===== config.mk =====
export PLATFORM = ihp-sg13g2
export DESIGN_NAME = change_dispenser
export DESIGN_NICKNAME = d
export VERILOG_FILES = /design/src/rtl/change_dispenser.sv
export SDC_FILE = /design/constraint.sdc
export NUM_CORES = 1
export LEC_CHECK = 0
export ABC_AREA = 1
export BUFFER_PORTS_ARGS = -buffer_cell sg13g2_buf_1
export CAP_MARGIN = 40
export CELL_PAD_IN_SITES_DETAIL_PLACEMENT = 1
export CELL_PAD_IN_SITES_GLOBAL_PLACEMENT = 1
export CORE_ASPECT_RATIO = 1.2
export CORE_UTILIZATION = 47
export DETAILED_ROUTE_END_ITERATION = 7
export PLACE_DENSITY = 0.9
export SYNTH_ARGS = -nofsm -noshare
export SYNTH_HDL_FRONTEND = slang
export SYNTH_SLANG_ARGS = --single-unit

===== constraint.sdc =====
create_clock -name clk -period 3.54 [get_ports clk]
set_input_delay 0 -clock clk [delete_from_list [all_inputs] [get_ports clk]]
set_output_delay 0 -clock clk [all_outputs]
set_load 0.01 [all_outputs]

===== src/rtl/change_dispenser.sv =====
// change_dispenser
//   Returns change through the physical coin hoppers. A requested amount is
//   paid out greedily (largest coin first), each eject is handshaked with the
//   chute sensor, and per-hopper inventory is tracked. A hopper that never
//   reports a coin is flagged as jammed, treated as empty, and the greedy
//   selection falls through to the next smaller coin.
//
// Optional feature: define DOLLAR_COIN_EN to add a 100-cent dollar-coin
//   hopper (ports load_o, eject_o, cnt_o), tried before the quarter.
//
// Ports:
//   clk, reset                 system clock, synchronous active-high reset
//   req_valid, req_amount      change request and amount in cents
//   req_ready                  request can be accepted this cycle
//   load_en, load_q/d/n        load hopper inventories (IDLE only)
//   eject_q/d/n                eject command per hopper (one-hot or idle)
//   coin_sense                 one-cycle pulse, coin has left the chute
//   busy, done                 not-idle flag, completion pulse
//   short_amount               cents not returned for the last request
//   fault                      sticky hopper-timeout flag
//   cnt_q/d/n                  current hopper inventories
//
// state  | meaning
// IDLE   | waiting for a request or an inventory load
// SELECT | pick the largest coin that fits and is in stock
// EJECT  | eject line high, waiting for coin_sense or timeout
// GAP    | hopper recovery time between ejects
// FINISH | one-cycle done pulse

module change_dispenser #(
  parameter int AMT_W   = 9,
  parameter int CNT_W   = 6,
  parameter int TIMEOUT = 16,
  parameter int GAP_CYC = 2
) (
  input  logic             clk,
  input  logic             reset,
  input  logic             req_valid,
  input  logic [AMT_W-1:0] req_amount,
  output logic             req_ready,
  input  logic             load_en,
  input  logic [CNT_W-1:0] load_q,
  input  logic [CNT_W-1:0] load_d,
  input  logic [CNT_W-1:0] load_n,
`ifdef DOLLAR_COIN_EN
  input  logic [CNT_W-1:0] load_o,
  output logic             eject_o,
  output logic [CNT_W-1:0] cnt_o,
`endif
  output logic             eject_q,
  output logic             eject_d,
  output logic             eject_n,
  input  logic             coin_sense,
  output logic             busy,
  output logic             done,
  output logic [AMT_W-1:0] short_amount,
  output logic             fault,
  output logic [CNT_W-1:0] cnt_q,
  output logic [CNT_W-1:0] cnt_d,
  output logic [CNT_W-1:0] cnt_n
);

  localparam int TMR_MAX = (TIMEOUT > GAP_CYC) ? TIMEOUT : GAP_CYC;
  localparam int TMR_W   = $clog2(TMR_MAX + 1);

  typedef enum logic [2:0] {
    S_IDLE,
    S_SELECT,
    S_EJECT,
    S_GAP,
    S_FINISH
  } state_t;

  typedef enum logic [1:0] {
    COIN_O,
    COIN_Q,
    COIN_D,
    COIN_N
  } coin_t;

  state_t           state_q, state_d;
  coin_t            sel_q, sel_d;
  logic [TMR_W-1:0] tmr_q, tmr_d;
  logic [AMT_W-1:0] rem_q, rem_d;
  logic [AMT_W-1:0] short_q, short_d;
  logic             fault_q, fault_d;
  logic [CNT_W-1:0] qtr_cnt_q, qtr_cnt_d;
  logic [CNT_W-1:0] dim_cnt_q, dim_cnt_d;
  logic [CNT_W-1:0] nkl_cnt_q, nkl_cnt_d;
`ifdef DOLLAR_COIN_EN
  logic [CNT_W-1:0] dol_cnt_q, dol_cnt_d;
`endif
  logic [AMT_W-1:0] coin_val;

  always_comb begin
    coin_val = '0;
    unique case (sel_q)
      COIN_O:  coin_val = AMT_W'(100);
      COIN_Q:  coin_val = AMT_W'(25);
      COIN_D:  coin_val = AMT_W'(10);
      COIN_N:  coin_val = AMT_W'(5);
      default: coin_val = '0;
    endcase
  end

  always_comb begin
    state_d   = state_q;
    sel_d     = sel_q;
    tmr_d     = tmr_q;
    rem_d     = rem_q;
    short_d   = short_q;
    fault_d   = fault_q;
    qtr_cnt_d = qtr_cnt_q;
    dim_cnt_d = dim_cnt_q;
    nkl_cnt_d = nkl_cnt_q;
`ifdef DOLLAR_COIN_EN
    dol_cnt_d = dol_cnt_q;
`endif

    unique case (state_q)
      S_IDLE: begin
        // A load takes the whole cycle; req_ready is low so no request is taken.
        if (load_en) begin
          qtr_cnt_d = load_q;
          dim_cnt_d = load_d;
          nkl_cnt_d = load_n;
`ifdef DOLLAR_COIN_EN
          dol_cnt_d = load_o;
`endif
        end else if (req_valid) begin
          rem_d   = req_amount;
          short_d = '0;
          state_d = S_SELECT;
        end
      end

      S_SELECT: begin
        state_d = S_EJECT;
        tmr_d   = TMR_W'(TIMEOUT - 1);
`ifdef DOLLAR_COIN_EN
        if (rem_q >= AMT_W'(100) && dol_cnt_q != '0) sel_d = COIN_O;
        else
`endif
        if (rem_q >= AMT_W'(25) && qtr_cnt_q != '0) sel_d = COIN_Q;
        else if (rem_q >= AMT_W'(10) && dim_cnt_q != '0) sel_d = COIN_D;
        else if (rem_q >= AMT_W'(5) && nkl_cnt_q != '0) sel_d = COIN_N;
        else begin
          short_d = rem_q;
          state_d = S_FINISH;
        end
      end

      S_EJECT: begin
        if (coin_sense || tmr_q == '0) begin
          if (coin_sense) begin
            rem_d   = rem_q - coin_val;
            tmr_d   = TMR_W'(GAP_CYC - 1);
            state_d = S_GAP;
          end else begin
            // Jammed hopper: mark it empty so selection falls through.
            fault_d = 1'b1;
            state_d = S_SELECT;
          end
          unique case (sel_q)
            COIN_Q:  qtr_cnt_d = coin_sense ? qtr_cnt_q - 1'b1 : '0;
            COIN_D:  dim_cnt_d = coin_sense ? dim_cnt_q - 1'b1 : '0;
            COIN_N:  nkl_cnt_d = coin_sense ? nkl_cnt_q - 1'b1 : '0;
`ifdef DOLLAR_COIN_EN
            COIN_O:  dol_cnt_d = coin_sense ? dol_cnt_q - 1'b1 : '0;
`endif
            default: ;
          endcase
        end else begin
          tmr_d = tmr_q - 1'b1;
        end
      end

      S_GAP: begin
        if (tmr_q == '0) state_d = S_SELECT;
        else             tmr_d   = tmr_q - 1'b1;
      end

      S_FINISH: state_d = S_IDLE;

      default: state_d = S_IDLE;
    endcase
  end

  always_ff @(posedge clk) begin
    if (reset) begin
      state_q   <= S_IDLE;
      sel_q     <= COIN_Q;
      tmr_q     <= '0;
      rem_q     <= '0;
      short_q   <= '0;
      fault_q   <= 1'b0;
      qtr_cnt_q <= '0;
      dim_cnt_q <= '0;
      nkl_cnt_q <= '0;
`ifdef DOLLAR_COIN_EN
      dol_cnt_q <= '0;
`endif
    end else begin
      state_q   <= state_d;
      sel_q     <= sel_d;
      tmr_q     <= tmr_d;
      rem_q     <= rem_d;
      short_q   <= short_d;
      fault_q   <= fault_d;
      qtr_cnt_q <= qtr_cnt_d;
      dim_cnt_q <= dim_cnt_d;
      nkl_cnt_q <= nkl_cnt_d;
`ifdef DOLLAR_COIN_EN
      dol_cnt_q <= dol_cnt_d;
`endif
    end
  end

  // Eject lines decode straight from state, so they drop the cycle after
  // the coin is sensed, on timeout, or on reset.
  assign eject_q      = (state_q == S_EJECT) && (sel_q == COIN_Q);
  assign eject_d      = (state_q == S_EJECT) && (sel_q == COIN_D);
  assign eject_n      = (state_q == S_EJECT) && (sel_q == COIN_N);
`ifdef DOLLAR_COIN_EN
  assign eject_o      = (state_q == S_EJECT) && (sel_q == COIN_O);
  assign cnt_o        = dol_cnt_q;
`endif
  assign req_ready    = (state_q == S_IDLE) && !load_en;
  assign busy         = (state_q != S_IDLE);
  assign done         = (state_q == S_FINISH);
  assign short_amount = short_q;
  assign fault        = fault_q;
  assign cnt_q        = qtr_cnt_q;
  assign cnt_d        = dim_cnt_q;
  assign cnt_n        = nkl_cnt_q;

endmodule


# Word-level counts from Yosys, hierarchy flattened
# Index checks and enable logic that the tools add are counted.
# op_classes
reduce_logical	29
muxes	43
n_bitwise	1
add_sub_neg	5
n_eq_ne	21
n_lt_le_gt_ge	3
# op_table
operator	n
$mux 9	9
$mux 6	12
$pmux 6 s2	3
$pmux 9 s2	2
$pmux 9 s4	1
$mux 3	7
$ne 2x2->1 const B	10
$reduce_bool 6->1	3
$sub 6x1->6 const B	3
$reduce_and 4->1	4
$mux 5	3
$pmux 5 s3	1
$pmux 3 s4	1
$ge 9x3->1 const B	1
$ge 9x4->1 const B	1
$ge 9x5->1 const B	1
$reduce_bool 3->1	3
$sub 9x9->9	1
$mux 2	4
$logic_and 1x1->1	7
$eq 3x2->1 const B	2
$ne 2x1->1 const B	3
$reduce_and 3->1	2
$reduce_and 6->1	1
15 further kinds	17
# word_totals
output_inout_bits	34
ff_bits	47
wordCells	111
inputBits	32

# Logic depth before layout (Yosys ltp)
# Gate-level depths: netlist (run 1).
# logic_depth
depth_word	6
ltp_mapped	15
ltp_nobuf	15

# Least setup slack after synthesis (run 1)
# OpenSTA, ideal clock, no wires.
# synth_path
kind	flip-flop to flip-flop
startpoint	register sel_q[0]
endpoint	register rem_q[8]
path_buffers	0
stages_incl_launch_ff	14
arrival_time_ns	1.134
path_slack_ns	2.281
required_time_ns	3.416
setup_time_ns	0.124
synth_period_minus_slack_ns	1.259
path_cell_list	dfrbpq_1 > xnor2_1 > nand2_1 > nand2_2 > nand2_2 > nand2_2 > nand2_2 > nand3_1 > nand4_1 > nand3_1 > nand2_1 > nand3_1 > nand2_2 > a21oi_2
# synth_via
elab_chain_cells	6
elab_cells_between_ends	9
cone_classes	add/sub: 1; eq/ne: 3; mux: 4; reduce/logical: 1
# synth_lines
item	line	text
from (decl)	82	coin_t sel_q, sel_d;
from (signal assigned)	205	sel_q <= sel_d;
$eq 2x2->1, or another cell as far along	97	unique case (sel_q)
$pmux 9 s4 *	97	
$sub 9x9->9 *	156	rem_d = rem_q - coin_val;
$mux 9 *	155	if (coin_sense) begin
$mux 9 *	154	if (coin_sense || tmr_q == '0) begin
$pmux 9 s2 *	120	unique case (state_q)
to (signal assigned)	207	rem_q <= rem_d;
to (decl)	84	logic [AMT_W-1:0] rem_q, rem_d;
# Mark *: on every way between the ends. The rest lies on a longest branch, timed or not. The select of a mux whose other input is x is not followed.
# A chain may end at the register's enable or synchronous reset.

# Final worst setup path (run 1)
# layout_path
startpoint	register state_q[0]
endpoint	register rem_q[2]
# layout_via
elab_chain_cells	3
elab_cells_between_ends	9
cone_classes	eq/ne: 5; mux: 1; reduce/logical: 3
# layout_lines
item	line	text
from (decl)	81	state_t state_q, state_d;
from (signal assigned)	204	state_q <= state_d;
$eq 3x2->1 / $logic_not 3->1 (equally long branches)	120	
$ne 2x2->1 (no source line) / $reduce_bool 2->1 (equally long branches)	--	
$reduce_and 5->1 (no source line)	--	
# Parallel ways exist; a longest one is shown, timed or not.

==> reports/qor.yml, run 1 <==
taps: 0
period_minus_slack_ps: 2058
finalCritPeriodShare_pct: 58.14
die_h_um: 152.1
status: "completed"
pwr-share-clk_pct: 9.2
seq_area_frac_synth_pct: 42.85
grt_pass1_vias: 3080
ys_ff_latch: 47
rsz0062_at_grt: "no"
power_density_nw_per_um2: 352.3
fmax_mhz: 485.9
clk_latency_ps: 240
via_per_inst: 5.743
cts_buffers: 9
swShare_pct: 38.68
dpl.hpwl_mm: 10.06
hold_viol: 0
cpMostUsedCell: "inv_1"
p_int_w: 0.001433
final_cell_count_no_fill: 521
num-nets-final: 554
wl_metal2_mm: 7.959
cts_max_path_buffers: 2
min-delay-path-class: "input pin to register"
drive_gt1_share_pct: 11.13
leakage_nw: 248.0
critPathArrivalTime_ps: 2190
worst_pin_slew_ps: 380.8
rrSetupSlack_ps: 1480
synth_area_per_cell_um2: 14.37
ant_nets: 0
drcViolationCount: 0
wl_metal3_mm: 4.587
worst_ir_drop_vdd_uv: 2986
area_growth_pct: 23.50
maxUsedRoutingLayer: "Metal4"
synth_cell_type_count: 31
skew_ps: 9.088
path_clk_slew_ps: 50
comb_power_share_pct: 43.8
p_sw_w: 0.0009043
multi_input_area_um2: 2629
tritoncts: "built"
fill_cells: 801
clock_tree.root_cell: "buf_4"
wl_metal4_um: 394
start_util_pct: 48.88
cpPeakStageDelay_ps: 400
ys_warn_count: 1
die-area_um2: 20180
finalSetupTns_ps: 0
maxCapViolations: 0
start_kind: "register"
synthCells: 374
finalMaxSlewViolations: 0
crit_chain: "nor2_2, inv_1, nor2_2, inv_2, buf_1, nor2_1, inv_1, nand2_2, inv_1, buf_1, a21oi_1, a221oi_1, dlygate4sd3_1"
vias: 2992
core_um2: 11000
cp_slowest_cell: "dlygate4sd3_1"
cts_setup_buffers: 0
cts.sinks: 47
antenna_found_initial: 0
crit_path_max_fanout: 8
num_antenna_cells: 0
routed_wl_mm: 12.94
wl_per_cell_um: 24.84
first_iter_violations: 206
final_cell_mix: "86 x buf_1, 55 x o21ai_1, 47 x dfrbpq_1, 47 x tiehi, 45 x a21oi_1"
num_rows: 30
regArea_um2: 2302
firstDrtPassIters: 4
grt_overflow: 0
pwr-share-seq_pct: 47.0
crit_path_end_kind: "register"
grtUsageTotal_pct: 8.946
setup_viol: 0
grt_max_degree: 9
cts_resized: 0
dp_cells: 491
syn_area_um2: 5374
die_w_um: 132.6
worstPathRequired_ps: 3670
layout.cells.most_common: "buf_1"
drv_fanout: 0
h-tree-depth: 3
relSlewSlack_pct: 84.81
gp_congestion: 0.5278
ioPinCount: 66
ctsHoldBuffers: 17
worstSetupPathType: "register to register"
grt_pass1_wl_mm: 20.42
place.port_buffers: 65
[layout make-up]
| cell class | count | area share (%) |
|---|---|---|
| clock buffer | 9 | 1.968 |
| clock inverter | 1 | 0.08201 |
| inverter | 46 | 4.183 |
| multi-input combinational | 265 | 39.61 |
| sequential | 47 | 34.69 |
| tie | 47 | 5.139 |
| timing repair buffer | 106 | 14.32 |
[sequential cells by signal, indices dropped and copies added (netlist names)]
register / count
sel_q: 2
tmr_q: 5
state_q: 3
short_amount: 9
fault: 1
rem_q: 9
cnt_d: 6
cnt_q: 6
cnt_n: 6
[cell usage after synthesis]
cell / n / area share (%)
dfrbpq_1: 47 / 43
nand2_1: 27 / 3.6
o21ai_1: 55 / 9.3
nand2_2: 12 / 2.4
buf_8: 2 / 0.88
nor2_2: 11 / 2.2
nor2b_1: 2 / 0.34
a21o_1: 2 / 0.47
xor2_1: 8 / 2.2
inv_4: 1 / 0.20
a22oi_1: 20 / 4.0
inv_2: 5 / 0.68
and2_1: 1 / 0.17
buf_2: 5 / 0.84
a221oi_1: 4 / 1.1
buf_4: 1 / 0.27
inv_1: 39 / 4.0
nand4_1: 2 / 0.41
tiehi: 1 / 0.14
nand2b_1: 8 / 1.4
nor2_1: 27 / 3.6
nor3_2: 3 / 0.91
buf_1: 7 / 0.95
inv_8: 1 / 0.34
nand3b_1: 1 / 0.24
nand3_1: 8 / 1.4
nor3_1: 4 / 0.68
nor4_2: 1 / 0.41
a21oi_2: 15 / 4.1
xnor2_1: 9 / 2.4
a21oi_1: 45 / 7.6
[worst max-delay path: cells and delay by family (launching register included)]
| kind | cells | cell delay (ps) |
|---|---|---|
| buf+inv | 7 | 1040 |
| simple gates | 4 | 480 |
| flops | 1 | 230 |
| compound gates | 2 | 190 |
[cells by family (layout without fill, tap and decap cells)]
| logic type | after synthesis | count (layout) | share of synthesized area [%] |
|---|---|---|---|
| flops | 47 | 47 | 42.85 |
| buf+inv | 61 | 162 | 8.104 |
| simple gates | 107 | 107 | 17.79 |
| other cells | 1 | 47 | 0.1351 |
| xor+xnor | 17 | 17 | 4.592 |
| compound gates | 141 | 141 | 26.53 |
[through the flow]
stage	setup slack [ps]	power [W]	area (um^2)	hold slack [ps]	util [%]
after global placement	1927	0.002041	6174	209.4	56.16
after detailed placement	1878	0.002101	6174	207.6	56.16
after floorplan	2281	0.001830	5708	43.56	-
after global routing	1283	0.002502	6637	3.620	60.36
final	1482	0.002338	6637	6.136	60.36
after CTS	1530	0.002330	6588	0.6235	59.92
[routing by layer]
layer,vias to the layer above,GRT usage (%)
Metal5,-,0
Metal4,0,0.09137
Metal3,69,11.03
Metal2,1371,26.54
Metal1,1552,-
[path summary, 6_finish.rpt]
check | to | cells past startpoint | startpoint
max reg2reg | rem_q[2] | 13 | state_q[0]
min | cnt_q[5] | 3 | load_q[5]
max | rem_q[2] | 13 | state_q[0]
min reg2reg | tmr_q[4] | 2 | tmr_q[4]
[power by group through the flow]
stage	combinational (W)	clock, W	sequential [W]
after CTS	0.00101	0.000221	0.00110
after global routing	0.00114	0.000245	0.00112
after floorplan	0.000726	0	0.00110
final	0.00102	0.000215	0.00110
after global placement	0.000942	0	0.00110
after detailed placement	0.000991	0	0.00111
Power figures use the tool's default switching activity.
==> run 2, diff against run 1 <==
--- a/config.mk
+++ b/config.mk
@@ -5,15 +5,15 @@
 export SDC_FILE = /design/constraint.sdc
 export NUM_CORES = 1
 export LEC_CHECK = 0
-export ABC_AREA = 1
+export ABC_AREA = 0
 export BUFFER_PORTS_ARGS = -buffer_cell sg13g2_buf_1
 export CAP_MARGIN = 40
 export CELL_PAD_IN_SITES_DETAIL_PLACEMENT = 1
 export CELL_PAD_IN_SITES_GLOBAL_PLACEMENT = 1
 export CORE_ASPECT_RATIO = 1.2
-export CORE_UTILIZATION = 47
+export CORE_UTILIZATION = 44
 export DETAILED_ROUTE_END_ITERATION = 7
-export PLACE_DENSITY = 0.9
+export PLACE_DENSITY = 0.84
 export SYNTH_ARGS = -nofsm -noshare
 export SYNTH_HDL_FRONTEND = slang
 export SYNTH_SLANG_ARGS = --single-unit
==> constraint.sdc (replaced) <==
create_clock -name clk -period 2 [get_ports clk]
set_input_delay 0 -clock clk [delete_from_list [all_inputs] [get_ports clk]]
set_output_delay 0 -clock clk [all_outputs]
set_load 0.01 [all_outputs]
==> run 2 against run 1 <==
Global-route usage fell by 0.25 points. Sequential share of layout area fell by 0.47 points. Worst setup slack got worse by 1100 ps. Clock skew fell by 2.9 ps. Design area rose by 1.4%. Non-clock buffer count fell by 5. Sequential power rose by 24%. Area after synthesis rose by 6.0%. Clock power rose by 75%. Synthesized cell count rose by 7.5%. Critical endpoint is now rem_q[8].
==> reports/qor.yml, run 2 <==
status: "completed"
period_minus_slack_ps: 1573
die_w_um: 138.9
num_rows: 32
grt_overflow: 0
die-area_um2: 22180
synthTopCellsByArea: "dfrbpq_1 40%, a21oi_1 6.8%, nor2_1 6.2%"
firstDrtPassIters: 4
path_clk_slew_ps: 50
wl_per_cell_um: 25.21
cp_slowest_cell: "dfrbpq_1"
timing.rr.end: "rem_q[8]"
crit_path_end_kind: "register"
p_sw_w: 0.0004414
pwr-share-clk_pct: 18.2
h-tree-depth: 3
power_density_nw_per_um2: 307.3
grt_max_degree: 9
worst_ir_drop_vdd_uv: 3682
taps: 0
seq_area_frac_synth_pct: 40.41
cts_buffers: 9
via_per_inst: 6.056
crit_chain: "buf_1, nand2b_1, o21ai_1, a221oi_1, nor3_1, mux2_1, a21oi_1"
comb_power_share_pct: 15.8
finalCritPeriodShare_pct: 78.67
clock_tree.root_cell: "buf_4"
start_util_pct: 45.65
vias: 3234
start_kind: "register"
hold_ws_ps: 24.30
ys_warn_count: 1
pwr-share-seq_pct: 65.9
rsz0062_at_grt: "no"
synth-main-ff-cell: "dfrbpq_1"
ant_nets: 0
setup_viol: 0
drv_fanout: 0
worstPathRequired_ps: 2110
routed_wl_mm: 13.46
final_cell_mix: "95 x buf_1, 49 x nor2_1, 47 x dfrbpq_1, 47 x tiehi, 43 x a21oi_1"
finalSetupTns_ps: 0
grt_pass1_wl_mm: 21.96
cp_num_buf_inv: 1
worstHoldPathCells: 4
swShare_pct: 21.35
layout.cells.most_common: "buf_1"
synth_common_cells: "49 x nor2_1, 47 x dfrbpq_1, 43 x a21oi_1, 39 x o21ai_1, 25 x a22oi_1"
reg2reg_depth: 7
clk_latency_ps: 240
synth_largest_area_cell: "dfrbpq_1"
grtUsageTotal_pct: 8.693
synth_area_per_cell_um2: 14.18
drcViolationCount: 0
antenna_found_initial: 0
place.port_buffers: 65
whs_endpoint: "rem_q[8]"
min-delay-path-class: "input pin to register"
rrSetupSlack_ps: 430
gp_congestion: 0.5167
finalMaxSlewViolations: 0
tritoncts: "built"
worstSetupPathType: "register to register"
core_um2: 12480
cts_max_path_buffers: 2
hold_start: "req_amount[8]"
num_antenna_cells: 0
maxCapViolations: 0
synth.most_common_cell: "nor2_1"
cts.sinks: 47
cpPeakStageDelay_ps: 240
reg2reg_from: "sel_q[0]"
dpl.hpwl_mm: 10.66
drive_gt1_share_pct: 3.371
grt_pass1_vias: 3422
syn_area_um2: 5699
num-nets-final: 567
critPathArrivalTime_ps: 1680
worst_pin_slew_ps: 451.3
fmax_mhz: 635.5
fill_cells: 940
cpLargestDelayFamily: "simple AND/OR/NAND/NOR gates"
crit_path_max_fanout: 6
ys_ff_latch: 47
cts_setup_buffers: 0
hold_viol: 0
area_growth_pct: 18.05
skew_ps: 6.169
die_h_um: 159.7
ioPinCount: 66
post-synth-top-area-fraction_pct: 40.41
crit_cells: 7
p_int_w: 0.001625
synth_cell_type_count: 32
leakage_nw: 325.9
first_iter_violations: 204
synthCells: 402
relSlewSlack_pct: 82.00
[run 2: worst max-delay path by stage]
| stage | slack (ps) | endpoint | start |
|---|---|---|---|
| after floorplan | 720 | short_amount[0] | cnt_d[0] |
| after global placement | 510 | rem_q[8] | sel_q[0] |
| after detailed placement | 450 | rem_q[8] | sel_q[0] |
| after CTS | 430 | rem_q[8] | sel_q[0] |
| after global routing | 320 | short_amount[7] | cnt_q[0] |
| final | 430 | rem_q[8] | sel_q[0] |
[run 2: area by class of cell]
cell class                 instances  area, um^2  area share, %
clock inverter                     1       5.443        0.08091
clock buffer                       9       130.6          1.942
inverter                          22       119.8          1.780
timing repair buffer             101       787.5          11.70
multi-input combinational        307        3041          45.20
tie                               47       341.1          5.070
sequential                        47        2302          34.22
[run 2: per-stage QoR]
step / std cells / cell area [um^2] / utilization, % / total power [W] / worst slack, ps
global placement: 518 / 6494 / 52.02 / 0.001683 / 505.1
CTS: 534 / 6728 / 53.90 / 0.002085 / 426.3
finish: 534 / 6728 / 53.90 / 0.002067 / 426.5
global route: 534 / 6728 / 53.90 / 0.002169 / 316.4
floorplan: 448 / 6033 / - / 0.001599 / 723.0
detailed placement: 518 / 6494 / 52.02 / 0.001697 / 447.3
[run 2: per-layer routing]
layer   global-route usage (%)  wire, um  vias up
Metal5                       0        35        -
Metal4                  0.1664       456        2
Metal3                   12.77      5691       57
Metal2                   23.10      7281     1502
Metal1                       -         -     1673
[run 2: power groups by stage]
stage                     clock network (W)  logic (W)  registers, W
after detailed placement                  0   0.000317       0.00138
after floorplan                           0   0.000226       0.00137
after CTS                          0.000397   0.000326       0.00136
final                              0.000376   0.000328       0.00136
after global placement                    0   0.000306       0.00138
after global routing               0.000435   0.000368       0.00137
[run 2: what timing repair did]
| action | CTS | global route |
|---|---|---|
| setup endpoints to repair | 0 | 0 |
| gates resized for setup | 0 | 0 |
| hold endpoints to repair | 6 | 0 |
| hold buffers | 6 | 0 |
[run 2: cells by family (layout without fill, tap and decap cells)]
kind of cell / after synthesis / count (layout) / synth area share, %
mux: 15 / 15 / 4.776
compound gates: 125 / 125 / 22.15
simple gates: 167 / 167 / 26.43
other cells: 1 / 47 / 0.1274
buf+inv: 47 / 133 / 6.114
flops: 47 / 47 / 40.41
[run 2: worst min-delay path, cell delays in order]
cell and delay, ps:
buf_1 50, and3_1 70, a21oi_1 40, a21oi_1 60
